**config.mk**
```make
export PLATFORM = ihp-sg13g2
export DESIGN_NAME = alu_ctrl_mc
export DESIGN_NICKNAME = d
export VERILOG_FILES = /design/src/rtl/alu_ctrl_mc.sv
export SDC_FILE = /design/constraint.sdc
export NUM_CORES = 1
export LEC_CHECK = 0
export ABC_AREA = 1
export BUFFER_PORTS_ARGS = -buffer_cell sg13g2_buf_2
export CAP_MARGIN = 20
export CORE_AREA = 30 30 93 96
export DETAILED_ROUTE_END_ITERATION = 16
export DIE_AREA = 0 0 123 126
export PLACE_DENSITY_LB_ADDON = 0.08
export SLEW_MARGIN = 25
export SYNTH_ARGS = -nofsm -noshare
export SYNTH_HDL_FRONTEND = slang
export SYNTH_SLANG_ARGS = --single-unit
```
**constraint.sdc**
```tcl
create_clock -name clk -period 0.91 [get_ports clk]
set_input_delay 0.091 -clock clk [delete_from_list [all_inputs] [get_ports clk]]
set_output_delay 0.091 -clock clk [all_outputs]
set_load 0.01 [all_outputs]
```
**src/rtl/alu_ctrl_mc.sv**
```systemverilog
// alu_ctrl_mc: ALU control decode plus a multi-cycle multiply/divide sequencer with HI/LO interlock.
// Ports:
//   clk, rst_n           clock and asynchronous active-low reset
//   issue, flush         instruction valid this cycle, abort any multiply/divide sequence
//   funct[5:0]           R-type function field
//   ALUOp[2:0]           main-control ALU class (110 selects R-type decode)
//   OP[3:0], JR, shamt   combinational ALU select, jump-register flag, shift-amount-source flag
//   stall                hold the issuing stage (MD/HILO op presented while a sequence runs)
//   md_start, md_op[1:0] launch pulse and registered funct[1:0] of the accepted op
//   hilo_we, md_busy     HI/LO write-enable pulse, sequence in progress
module alu_ctrl_mc #(
    parameter int MUL_CYCLES = 32,
    parameter int DIV_CYCLES = 32
) (
    input  logic       clk,
    input  logic       rst_n,
    input  logic       issue,
    input  logic       flush,
    input  logic [5:0] funct,
    input  logic [2:0] ALUOp,
    output logic [3:0] OP,
    output logic       JR,
    output logic       shamt,
    output logic       stall,
    output logic       md_start,
    output logic [1:0] md_op,
    output logic       hilo_we,
    output logic       md_busy
);
    localparam int MAXC = (MUL_CYCLES > DIV_CYCLES) ? MUL_CYCLES : DIV_CYCLES;
    localparam int CW = $clog2(MAXC);
    // Loading N-2 accounts for the accept edge and the DONE cycle, giving N cycles accept-to-hilo_we.
    localparam logic [CW-1:0] MUL_LD = CW'(MUL_CYCLES - 2);
    localparam logic [CW-1:0] DIV_LD = CW'(DIV_CYCLES - 2);

    typedef enum logic [1:0] {IDLE, BUSY, DONE} state_t;

    state_t          r_state, w_next;
    logic [CW-1:0]   r_cnt, w_cnt;
    logic            r_start;
    logic [1:0]      r_md_op;
    logic            w_rtype, w_md, w_hilo, w_accept;
    logic [3:0]      w_rdec;

    assign w_rtype  = ALUOp == 3'b110;
    assign w_md     = issue && w_rtype && funct[5:2] == 4'b0110;
    assign w_hilo   = issue && w_rtype && funct[5:2] == 4'b0100;
    assign w_accept = r_state == IDLE && w_md && !flush;

    always_comb begin
        case (funct)
            6'b100000: w_rdec = 4'b0000;
            6'b100010: w_rdec = 4'b0001;
            6'b100100: w_rdec = 4'b0011;
            6'b100111: w_rdec = 4'b0100;
            6'b100101: w_rdec = 4'b0101;
            6'b100110: w_rdec = 4'b0110;
            6'b000000: w_rdec = 4'b0111;
            6'b000100: w_rdec = 4'b1000;
            6'b000010: w_rdec = 4'b1001;
            6'b000110: w_rdec = 4'b1010;
            6'b000011: w_rdec = 4'b1100;
            6'b000111: w_rdec = 4'b1101;
            6'b101010: w_rdec = 4'b1110;
            6'b101011: w_rdec = 4'b1111;
            default:   w_rdec = 4'b0000;
        endcase
    end

    always_comb begin
        case (ALUOp)
            3'b000:  OP = 4'b0000;
            3'b001:  OP = 4'b0001;
            3'b010:  OP = 4'b0011;
            3'b011:  OP = 4'b0101;
            3'b100:  OP = 4'b0110;
            3'b101:  OP = 4'b1110;
            3'b111:  OP = 4'b1111;
            default: OP = w_rdec;
        endcase
    end

    assign JR       = w_rtype && funct == 6'b001000;
    assign shamt    = w_rtype && (funct == 6'b000000 || funct == 6'b000010 || funct == 6'b000011);
    assign stall    = r_state != IDLE && (w_md || w_hilo);
    assign md_busy  = r_state != IDLE;
    // Flush wins over any pulse due this cycle, including the DONE write.
    assign md_start = r_start && !flush;
    assign hilo_we  = r_state == DONE && !flush;
    assign md_op    = r_md_op;

    always_comb begin
        w_next = r_state;
        w_cnt  = r_cnt;
        if (flush) begin
            w_next = IDLE;
            w_cnt  = '0;
        end else begin
            case (r_state)
                IDLE: if (w_md) begin
                    w_next = BUSY;
                    w_cnt  = funct[1] ? DIV_LD : MUL_LD;
                end
                BUSY: if (r_cnt == '0) w_next = DONE;
                      else w_cnt = r_cnt - 1'b1;
                default: w_next = IDLE;
            endcase
        end
    end

    always_ff @(posedge clk or negedge rst_n) begin
        if (!rst_n) begin
            r_state <= IDLE;
            r_cnt   <= '0;
            r_start <= 1'b0;
            r_md_op <= 2'b00;
        end else begin
            r_state <= w_next;
            r_cnt   <= w_cnt;
            r_start <= w_accept;
            if (w_accept) r_md_op <= funct[1:0];
        end
    end
endmodule

```
Yosys cells after proc, flatten, opt, wreduce, memory -nomap -nowiden
Memories as Yosys holds them, arrays and structs flattened.
Index checks and enable logic that the tools add are counted.
- register bits: 10
- bits in latches: 0
- RAM bits: 0
- memory bits (read-only): 256
- input port bits: 13
- output and inout bits: 12
- logic and storage cells: 54
- memories kept: 1
- memory list (name ; depth ; bits a word ; read ports ; clocked after Yosys merged registers in ; wr ports ; RTL line ; text):
    (no name shown) ; 64 ; 4 ; 1 ; 0 ; 0 ; 51 ; case (funct)
- $add $sub $neg: 1
- multiply operators: 0
- div/mod/pow operators: 0
- order comparisons: 0
- eq/ne operators: 17
- shift-type cells: 0
- multiplexer cells: 9
- bitwise logic cells: 0
- reduce and logical (&&, ||, !) cells: 22
- operators with widths (operator ; count):
    one-hot mux 4 bit (7 select lines) ; 1
    two-way mux 5 bit ; 3
    == test 3 bit (second input constant) ; 4
    == test 6 x 2 -> 1 bit (second input constant) ; 2
    logical AND 1 bit ; 10
    one-hot mux 5 bit (2 select lines) ; 1
    != test 3 bit (second input constant) ; 3
    == test 4 x 3 -> 1 bit (second input constant) ; 2
    == test 3 x 2 -> 1 bit (second input constant) ; 2
    == test 6 x 4 -> 1 bit (second input constant) ; 1
    zero test 6 bit ; 1
    two-way mux 2 bit ; 3
    zero test 5 bit ; 1
    subtractor 5 x 1 -> 5 bit (second input constant) ; 1
    one-hot mux 2 bit (2 select lines) ; 1
    == test 3 x 1 -> 1 bit (second input constant) ; 1
    zero test 3 bit ; 1
    logical OR 1 bit ; 3
    AND reduction 3 bit ; 1
    nonzero test 3 bit ; 1
    == test 2 x 1 -> 1 bit (second input constant) ; 1
    == test 2 bit (second input constant) ; 1
    zero test 2 bit ; 1
    AND reduction 2 bit ; 1
    other kinds (2) ; 2

Depth between registers and ports, before layout
Gate-level depths: netlist (run 1).
- depth after elaboration: 6
- depth in mapped cells: 8
- gate-level depth less buffers: 8

Worst setup path before layout (run 1)
OpenSTA, ideal clock, no wires.
- path type: register to register
- start: register r_state[1]
- end: register r_md_op[0] (netlist: md_op[0])
- library setup time: 0.134 ns
- arrival time: 0.682 ns
- path slack: 0.094 ns
- cell stages (with the launch flop): 6
- path buffers: 0
- clock period less this slack: 0.816 ns
- cell sequence: dfrbpq_1 > nor2_1 > inv_1 > nor2_1 > nand3_1 > o21ai_1
- longest elaborated chain between the ends: 3
- ends and longest elaborated chain (item ; RTL line ; text):
    start, declared ; 38 ; state_t r_state, w_next;
    start signal, assigned ; 118 ; r_state <= w_next;
    zero test 2 bit ; 48 ; assign w_accept = r_state == IDLE && w_md && !flush;
    logical AND 1 bit (2 in a row) ; 48 ;
    end signal, assigned ; 121 ; if (w_accept) r_md_op <= funct[1:0];
    end, declared ; 41 ; logic [1:0] r_md_op;
No other way between the ends.
A chain may end at the register's enable or synchronous reset.

Worst setup path in the final report (run 1)
- start: input ALUOp[0]
- end: output JR
- longest elaborated chain between the ends: 2
- ends and longest elaborated chain (item ; RTL line ; text):
    start, declared ; 20 ; input logic [2:0] ALUOp,
    == test 3 bit ; 45 ; assign w_rtype = ALUOp == 3'b110;
    logical AND 1 bit ; 83 ; assign JR = w_rtype && funct == 6'b001000;
    end, declared ; 22 ; output logic JR,
No other way between the ends.

==> summary.md, run 1 <==
| Metric | Value |
|---|---|
| Status | complete, no violations |
| DRT antenna net count | 0 |
| Crit path capture type | primary output |
| Quantity of I/O buffers inserted on ports | 24 |
| Drt first pass iters | 4 |
| Commonest cells post-synth | nand2_1 (29), inv_1 (16), nor2_1 (11) |
| Synth Cell Area | 1370 um^2 |
| First-pass GRT wire length | 5.10 mm |
| Max-fanout violation count | 0 |
| Dpl hpwl | around 2.8 mm |
| Distinct cell type count after synthesis | 20 |
| Post-Synthesis Cells | around 120 |
| Die area | 15,500 um^2 |
| Tot Pwr | between 900 and 1000 uW |
| Unrepaired setup endpoints after global routing | no |
| Largest net degree at the start of global routing | 9 |
| DRC viols | 0 |
| Multi-input combinational cell area | 804 um^2 |
| Slew @ Worst Pin | 167 ps |
| Power Density | between 400 and 500 nW/um^2 |
| CTS Buf Count | 3 |
| Register Area | roughly 500 um^2 |
| Hold WS | around 110 ps |
| Worst EP required | between 800 and 900 ps |
| Crit Path Category | primary input to primary output |
| MaxCap Viol Count | 0 |
| # setup viols final | 0 |
| Total wire length | 3.27 mm |
| Worst path most repeated cell | buf_2 |
| Final Max Tran Viols | 0 |
| Final Wtd Congestion | slightly above 0.5 |
| Peak supply drop | roughly 5300 uV |
| Nets | between 150 and 200 |
| Routed len/inst | roughly 19 um |
| CTS clk-pin slew, worst paths | ~50 ps |
| Std-Cell Rows | 17 |
| Critical Path, Cell by Cell | buf_2, inv_4, nand3_1, nor2b_2, buf_1, and4_1, buf_2 |
| Root buffer cell | buf_2 |
| Buf+Inv Stages, Crit Path | 4 |
| Setup TNS | 0 ps |
| Syn-to-layout area delta | 34.5% |
| Vias in the first global route | 911 |
| Min-Delay Path Class | primary input to async pin |
| Share of post-route cells with drive strength above 1 | 28.6% |
| IO Pins | 25 |
| Post-route minimum period | roughly 850 ps |
| Clock Sinks | 10 |
| Leak | roughly 0.14 uW |
| Crit path max fanout | 4 |
| Metal4 routed WL | 20 um |
| Crit path max-delay family | simple AND/OR/NAND/NOR gates |
| Total grt overflow | 0 |
| Fillers | 260 |
| Final Instance Area | between 1500 and 2000 um^2 |
| Via count | approximately 890 |
| Worst-Skew Late Latency | roughly 150 ps |
| Largest stage delay, worst path | ~150 ps |
| Seq cells post-synth | 10 |
| Synth top area cells | dfrbpq_1 (36%), nand2_1 (15%), a21oi_1 (6.6%) |
| Synth top area share | approximately 36% |
| Sequential element share of the synthesized area | about 36% |
| Max-slew headroom | about 93% |
| Clk_skew | between 1.5 and 2 ps |
| Final hold vios | 0 |
| Startpoint types | primary input |
| Count leader, synth | nand2_1 |
| Core Area | 4010 um^2 |
| Initial antenna violation count | 0 |
| Cell Area, Placed | roughly 1700 um^2 |
| DR vias/cell | around 5.3 |
| Total global routing track utilization | between 2 and 3% |
| DR iter-0 viols | 18 |
| Avg Synthesized Cell Area | ~12 um^2 |
| Highest metal used | Metal5 |
| Chip height | 126 um |
| Die W | between 100 and 150 um |
| Diode count | 0 |
| Synth Net Count | about 130 |
| FMAX | about 1.2 GHz |
| Metal3 routed WL | 1.48 mm |
| H-tree Lvls | 1 |
| Fin crit share | about 93% |
| Tap cells | 0 |
| Post-synth top flop | dfrbpq_1 |
| DRT Metal2 WL | between 1.5 and 2 mm |
| Slowest CP cell | nand3_1 |
| Yosys top cell by area | dfrbpq_1 |
| Ys Warns | 1 |
| Initial Util | 34.1% |
| CTS tree | built |
| Final Util | a little under half |
| Crit path DAT | between 700 and 800 ps |
| Clk buf depth | 2 |
| Hold_buf cts | 0 |
## cell usage in the layout, fill, tap and decap left out
cell,netlist,layout
buf_1,0,22
nand4_1,3,3
nand3_1,8,8
inv_4,1,1
dfrbpq_2,0,4
and3_1,1,1
nand2_1,29,29
and4_1,1,1
nor2_2,3,7
nor3_1,4,3
nor2b_2,1,2
nand2b_1,4,4
inv_1,16,15
dfrbpq_1,10,6
inv_2,0,1
o21ai_1,6,6
nor3_2,1,2
nor4_1,2,2
nor2b_1,2,1
buf_2,0,29
a21o_1,2,2
nor2_1,11,7
buf_4,0,1
a21oi_1,10,10
nand2_2,1,1
## routing by layer
layer,up-vias,track usage [%]
Metal1,495,-
Metal2,383,6.81
Metal3,8,4.95
Metal4,2,0
Metal5,-,0
## worst paths after layout
check,cells past startpoint,to,startpoint,slack (ps)
max,7,JR,ALUOp[0],60
min,1,md_op[1]$_DFFE_PN0P_,rst_n,110
max reg2reg,7,r_cnt[0]$_DFFE_PN0P_,r_cnt[3]$_DFFE_PN0P_,70
min reg2reg,2,md_op[1]$_DFFE_PN0P_,md_op[1]$_DFFE_PN0P_,290
max in group asynchronous,2,r_cnt[1]$_DFFE_PN0P_,rst_n,610
min in group clk,3,r_cnt[1]$_DFFE_PN0P_,flush,150
## state kept, by name, summed over array words and instances (netlist names)
name and flops:
md_op 2, r_cnt 5, r_start 1, r_state 2
## cells by family (layout without fill, tap and decap cells)
kind of cell / count (synthesis) / in the layout / synth area share (%)
simple gates: 71 / 71 / 44.5
compound gates: 18 / 18 / 12.5
buf+inv: 17 / 69 / 7.17
flops: 10 / 10 / 35.9
## worst reg2reg max path, stage by stage, from the launching register on
cell	delay, ps
dfrbpq_1	190
inv_1	60
nand3_1	130
nor3_2	130
nor2b_2	60
nand2_2	60
nand2_1	50
nand2_1	40
## report_power, final
group / internal (uW) / switching (uW) / total (uW)
combinational: 61.2 / 86.7 / 148
clock: 65.5 / 83.7 / 149
sequential: 610 / 5.74 / 615
total: 736 / 176 / 912
## what timing repair did
action	4_1_cts	5_1_grt
setup buffers	0	6
gates resized for setup	0	12
endpoints found under the setup margin	0	13
## final cells by class
cell class / count / share of cell area [%]
timing repair buffer: 49 / 22.3
inverter: 17 / 5.43
sequential: 10 / 27.0
multi-input combinational: 89 / 43.7
clock buffer: 3 / 1.48
## stage by stage
stage,std cells,setup slack [ps]
final,168,61.6
after global placement,159,7.00
after floorplan,116,94.1
after CTS,162,3.92
after global routing,168,0.166
after detailed placement,159,23.7
(Power assumes the default switching activity.)
==> run 2, diff against run 1 <==
Settings changed: RECOVER_POWER from default to 100.
==> run 2 against run 1 <==
Cell area fell by 1.1%. Count of clock-buffer cells in the layout did not move. Largest cell class unchanged. Global-route usage did not move. Largest power group unchanged. First-iteration DRC count rose to 2.9 times the previous value. Total power fell by 0.37%. Clock skew barely moved. Flip-flop and latch count did not move. Critical path type unchanged. Register-to-register slack barely moved. Sequential power barely moved.
==> summary.md, run 2 (synthesis gave the netlist of run 1 again) <==
| Metric | Value |
|---|---|
| Status | complete, no violations |
| Root buffer cell | buf_2 |
| First-pass GRT wire length | 5.10 mm (unchanged) |
| FMAX | 1.17 GHz (-1.1%) |
| Std-Cell Rows | 17 (unchanged) |
| Syn-to-layout area delta | 33.1% |
| Total grt overflow | 0 (unchanged) |
| Chip height | 126 um (unchanged) |
| # setup viols final | 0 (unchanged) |
| Unrepaired setup endpoints after global routing | no |
| Most flops, register | r_cnt |
| Crit path max fanout | 4 (unchanged) |
| Total global routing track utilization | 2.89% (unchanged) |
| Total wire length | 3.29 mm (+0.34%) |
| Quantity of I/O buffers inserted on ports | 24 (unchanged) |
| Setup TNS | 0 ps (unchanged) |
| Slowest CP cell | nand3_1 |
| Fin crit share | 94.3% (+1.1 points) |
| DR vias/cell | 5.29 (unchanged) |
| Clk buf depth | 2 (unchanged) |
| Final hold vios | 0 (unchanged) |
| Metal3 routed WL | 1.50 mm (+1.1%) |
| Peak supply drop | 5770 uV (+9.1%) |
| Most common cell after layout, fill and taps aside | buf_1 |
| Routed len/inst | 19.6 um (+0.34%) |
| Critical Path, Cell by Cell | buf_2, inv_4, nand3_1, nor2b_2, buf_1, and4_1, buf_1 |
| Metal4 routed WL | 84 um (+320%) |
| Dpl hpwl | 2.83 mm (unchanged) |
| CTS clk-pin slew, worst paths | 50 ps (about the same) |
| Final Max Tran Viols | 0 (unchanged) |
| Slew @ Worst Pin | 227 ps (+60.1 ps) |
| Final Wtd Congestion | 0.510 (unchanged) |
| Post-route minimum period | 858 ps (+9.70 ps) |
| Number of flip-flops in the largest register | 5 (unchanged) |
| Initial Util | 34.1% (unchanged) |
| Max-fanout violation count | 0 (unchanged) |
| DRT Metal2 WL | 1.71 mm (-3.5%) |
| MaxCap Viol Count | 0 (unchanged) |
| DRC viols | 0 (unchanged) |
| DRT antenna net count | 0 (unchanged) |
| Initial antenna violation count | 0 (unchanged) |
| Worst path most repeated cell | buf_1 |
| Die W | 123 um (unchanged) |
| Max-slew headroom | 90.9% (-2.4 points) |
| Startpoint types | primary input |
| Worst EP required | 820 ps (about the same) |
| DR iter-0 viols | 52 (+34) |
| CTS Buf Count | 3 (unchanged) |
| Core Area | 4010 um^2 (unchanged) |
| Buf+Inv Stages, Crit Path | 4 (unchanged) |
| Largest net degree at the start of global routing | 9 (unchanged) |
| Clk_skew | 1.98 ps (-0.00925 ps) |
| Most frequent cells in the layout | buf_1 (32), nand2_1 (29), buf_2 (19) |
| Crit path DAT | 770 ps (about the same) |
| Crit Path Category | primary input to primary output |
| Worst-Skew Late Latency | 150 ps (about the same) |
| Clock Sinks | 10 (unchanged) |
| Nets | 183 (unchanged) |
| Tap cells | 0 (unchanged) |
| Largest stage delay, worst path | 150 ps (about the same) |
| IO Pins | 25 (unchanged) |
| Drt first pass iters | 4 (unchanged) |
| Vias in the first global route | 911 (unchanged) |
| CTS tree | built |
| Crit path max-delay family | simple AND/OR/NAND/NOR gates |
| Power Density | 500 nW/um^2 (+0.73%) |
| Diode count | 0 (unchanged) |
| H-tree Lvls | 1 (unchanged) |
| Die area | 15,500 um^2 (unchanged) |
| Via count | 888 (unchanged) |
| Leak | 0.142 uW (-0.35%) |
| Crit path capture type | primary output |
| Min-Delay Path Class | primary input to async pin |
| Cell Area, Placed | 1730 um^2 (unchanged) |
| Final Instance Area | 1820 um^2 (-1.1%) |
| Share of post-route cells with drive strength above 1 | 22.0% (-6.5 points) |
| Hold WS | 132 ps (+20.8 ps) |
## run 2: layer usage
| metal | vias to the layer above | global-route usage, % | part of all wire [%] |
|---|---|---|---|
| Metal3 | 8 | 4.95 | 46 |
| Metal2 | 386 | 6.81 | 52 |
| Metal1 | 494 | - | - |
| Metal5 | - | 0 | 0 |
| Metal4 | 0 | 0 | 2.6 |
## run 2: cell type report
class / instances / area [um^2]
multi-input cells: 89 / 804
flip-flops and latches: 10 / 495
inverters: 17 / 99.8
repair buffers: 49 / 392
clock buffers: 3 / 27.2
fillers: 267 / 2190
## run 2: final timing paths
kind / startpoint / cells after the start / slack, ps / endpoint
max: ALUOp[0] / 7 / 50 / JR
min: rst_n / 1 / 130 / md_op[1]$_DFFE_PN0P_
max reg2reg: r_cnt[3]$_DFFE_PN0P_ / 7 / 70 / r_cnt[0]$_DFFE_PN0P_
min reg2reg: md_op[1]$_DFFE_PN0P_ / 2 / 290 / md_op[1]$_DFFE_PN0P_
max in group asynchronous: rst_n / 2 / 490 / r_cnt[1]$_DFFE_PN0P_
min in group clk: flush / 3 / 150 / r_cnt[1]$_DFFE_PN0P_
## run 2: report_power, final
group / internal [uW] / switching [uW]
combinational: 58.2 / 86.7
sequential: 609 / 5.66
clock: 65.5 / 83.7
## run 2: timing repair
action,in CTS,in global routing
endpoints found under the setup margin,0,13
setup buffers,0,6
gates resized for setup,0,12
hold buffers,0,0
## run 2: stage by stage
step | total power, uW | worst slack, ps | utilization [%] | cells
6_report | 909 | 51.9 | 45.3 | 168
5_1_grt | 946 | 0.194 | 45.3 | 168
4_1_cts | 914 | 3.92 | 43.8 | 162
3_3_place_gp | 767 | 7.00 | 43.2 | 159
3_5_place_dp | 766 | 23.7 | 43.2 | 159
2_1_floorplan | 689 | 94.1 | - | 116
==> run 3, diff against run 2 <==
Settings changed: BUFFER_PORTS_ARGS -buffer_cell sg13g2_buf_2 to -buffer_cell sg13g2_buf_4, PLACE_DENSITY_LB_ADDON 0.08 to default.
==> run 3 against run 2 <==
Sequential power about the same. First-iteration DRC count up 50%. Critical path depth unchanged. Combinational power grew 13%. Die area is the same. Total power rose by 2.4%. Maximum frequency about the same. Register-to-register slack hardly changed. Non-clock buffer count shrank 9. Clock power is essentially flat.
==> summary.md, run 3 (synthesis gave the netlist of run 1 again) <==
| Metric | Value |
|---|---|
| Startpoint types | primary input |
| Core Area | 4010 um^2 (unchanged) |
| Worst-Skew Late Latency | 160 ps (about the same) |
| Crit path DAT | 770 ps (about the same) |
| Largest stage delay, worst path | 130 ps (-20 ps) |
| FMAX | 1.17 GHz (about the same) |
| CTS clk-pin slew, worst paths | 50 ps (about the same) |
| Quantity of I/O buffers inserted on ports | 24 (unchanged) |
| Most flops, register | r_cnt |
| Peak supply drop | 1910 uV (-67%) |
| Worst path most repeated cell | buf_4 |
| Post-route minimum period | 858 ps (-0.420 ps) |
| Clk_skew | 2.63 ps (+0.652 ps) |
| Die W | 123 um (unchanged) |
| Tap cells | 0 (unchanged) |
| Final Wtd Congestion | 0.532 (+4.4%) |
| Chip height | 126 um (unchanged) |
| Crit path capture type | primary output |
| Final Max Tran Viols | 0 (unchanged) |
| Unrepaired setup endpoints after global routing | yes |
| Most common cell after layout, fill and taps aside | nand2_1 |
| # setup viols final | 0 (unchanged) |
| Total wire length | 3.42 mm (+4.2%) |
| Hold WS | 126 ps (-6.27 ps) |
| Max-slew headroom | 90.8% (-0.13 points) |
| Status | complete, no violations |
| Setup TNS | 0 ps (unchanged) |
| Non-Filler Instances | 159 (-5.4%) |
| DRT antenna net count | 0 (unchanged) |
| Leak | 0.140 uW (-1.8%) |
| DR iter-0 viols | 78 (+50%) |
| Total grt overflow | 0 (unchanged) |
| Largest net degree at the start of global routing | 9 (unchanged) |
| Dpl hpwl | 2.93 mm (+3.4%) |
| Clk pwr share | 16.1% (-0.3 points) |
| Routed len/inst | 21.5 um (+10%) |
| MaxCap Viol Count | 0 (unchanged) |
| DR vias/cell | 5.58 (+5.7%) |
| Flop pwr share | 66.3% (-1.3 points) |
| Syn-to-layout area delta | 38.4% |
| Number of flip-flops in the largest register | 5 (unchanged) |
| Crit path max fanout | 5 (+1) |
| Drt first pass iters | 4 (unchanged) |
| IO Pins | 25 (unchanged) |
| Crit Path Category | primary input to primary output |
| Clock Sinks | 10 (unchanged) |
| Power Density | 492 nW/um^2 (-1.6%) |
| Root buffer cell | buf_2 |
| FF-to-FF End | r_cnt[3]$_DFFE_PN0P_ |
| CTS tree | built |
| Placed Cells | 153 (-3.8%) |
| First-pass GRT wire length | 5.18 mm (+1.4%) |
| Worst reg-to-reg path cell count | 6 (-1) |
| Worst setup margin | 52.3 ps (+0.420 ps) |
| Tot Pwr | 930 uW (+2.4%) |
| Critical Path, Cell by Cell | buf_4, buf_1, o21ai_1, nor4_2, nor3_1, nor2_1, buf_4 |
| Share of post-route cells with drive strength above 1 | 27.7% (+5.6 points) |
| H-tree Lvls | 1 (unchanged) |
| Min-Delay Path Class | primary input to async pin |
| FF-to-FF Start | r_cnt[0]$_DFFE_PN0P_ |
| Initial antenna violation count | 0 (unchanged) |
| Crit. Startpoint | funct[1] |
| Fin crit share | 94.3% (about the same) |
| Std-Cell Rows | 17 (unchanged) |
| R2R Setup Slk | 60 ps (about the same) |
| Combinational share of power | 17.6% (+1.7 points) |
| Diode count | 0 (unchanged) |
| Nets | 174 (-4.9%) |
| Slowest CP cell | buf_1 |
| Hold_buf cts | 0 (unchanged) |
| Via count | 888 (unchanged) |
| Max-fanout violation count | 0 (unchanged) |
| Dpl ws | 13.9 ps (-9.83 ps) |
| Initial Util | 34.1% (unchanged) |
| Final hold vios | 0 (unchanged) |
| Fillers | 263 (-1.5%) |
| Crit path to | OP[1] |
| Most frequent cells in the layout | nand2_1 (27), buf_4 (19), buf_1 (18) |
| CTS Buf Count | 3 (unchanged) |
| Net Sw Frac | 19.4% (about the same) |
| Slew @ Worst Pin | 230 ps (+3.19 ps) |
| Total global routing track utilization | 2.99% (+0.10 points) |
| Worst EP required | 820 ps (about the same) |
| Clk buf depth | 2 (unchanged) |
| Vias in the first global route | 819 (-10%) |
| DRC viols | 0 (unchanged) |
| Sw power | 180 uW (+2.5%) |
| Die area | 15,500 um^2 (unchanged) |
| Internal power | 750 uW (+2.3%) |
-- run 3: changes by cell type in the layout (fill, tap and decap cells not counted) --
cell / delta
nor2_2: -1
buf_4: +18
dlygate4sd2_1: +1
buf_1: -14
nor4_1: -2
nor4_2: +2
nand2_1: -2
buf_2: -14
nor2_1: +1
nand2_2: +2
-- run 3: metal layers --
metal	vias to the layer above	wire length [um]	track usage (%)	part of all wire (%)
Metal1	476	-	-	-
Metal5	-	0	0	0
Metal4	0	111	0	3.2
Metal3	27	1580	5.00	46
Metal2	385	1740	7.23	51
-- run 3: layout make-up --
cell class	instances	area [um^2]	area share [%]
Timing Repair Buffer	40	439	23.2
Clock buffer	3	27.2	1.44
Inverter	17	99.8	5.28
Sequential cell	10	495	26.2
Multi-Input combinational cell	89	829	43.9
-- run 3: per-stage QoR --
step	utilization (%)	instance area, um^2
after detailed placement	45.2	1810
after floorplan	-	1370
after CTS	45.9	1840
final	47.1	1890
after global placement	45.2	1810
after global routing	47.1	1890
-- run 3: critical path: cells and delay by family --
family	cells	cell delay, ps
AND/OR/NAND/NOR	3	270
AO/OA/AOI/OAI	1	110
buffers and inverters	3	310
-- run 3: timing repair --
| action | CTS | global route |
|---|---|---|
| setup buffers | 0 | 3 |
| setup endpoints to repair | 0 | 11 |
| gates resized for setup | 0 | 14 |
-- run 3: worst min-delay path by stage --
stage / slack, ps / cells past startpoint / endpoint
2_1_floorplan: 190 / 0 / md_op[0]$_DFFE_PN0P_
3_3_place_gp: 270 / 1 / r_state[0]$_DFFE_PN0P_
3_5_place_dp: 270 / 1 / r_state[0]$_DFFE_PN0P_
4_1_cts: 100 / 1 / r_state[0]$_DFFE_PN0P_
5_1_grt: 120 / 1 / r_state[0]$_DFFE_PN0P_
6_report: 130 / 1 / r_state[0]$_DFFE_PN0P_
-- run 3: power by group through the flow --
stage / registers [uW] / clock network, uW / logic (uW)
floorplan: 623 / 0 / 66.0
detailed placement: 624 / 0 / 160
finish: 616 / 150 / 164
global placement: 623 / 0 / 159
CTS: 614 / 158 / 161
global route: 616 / 169 / 182
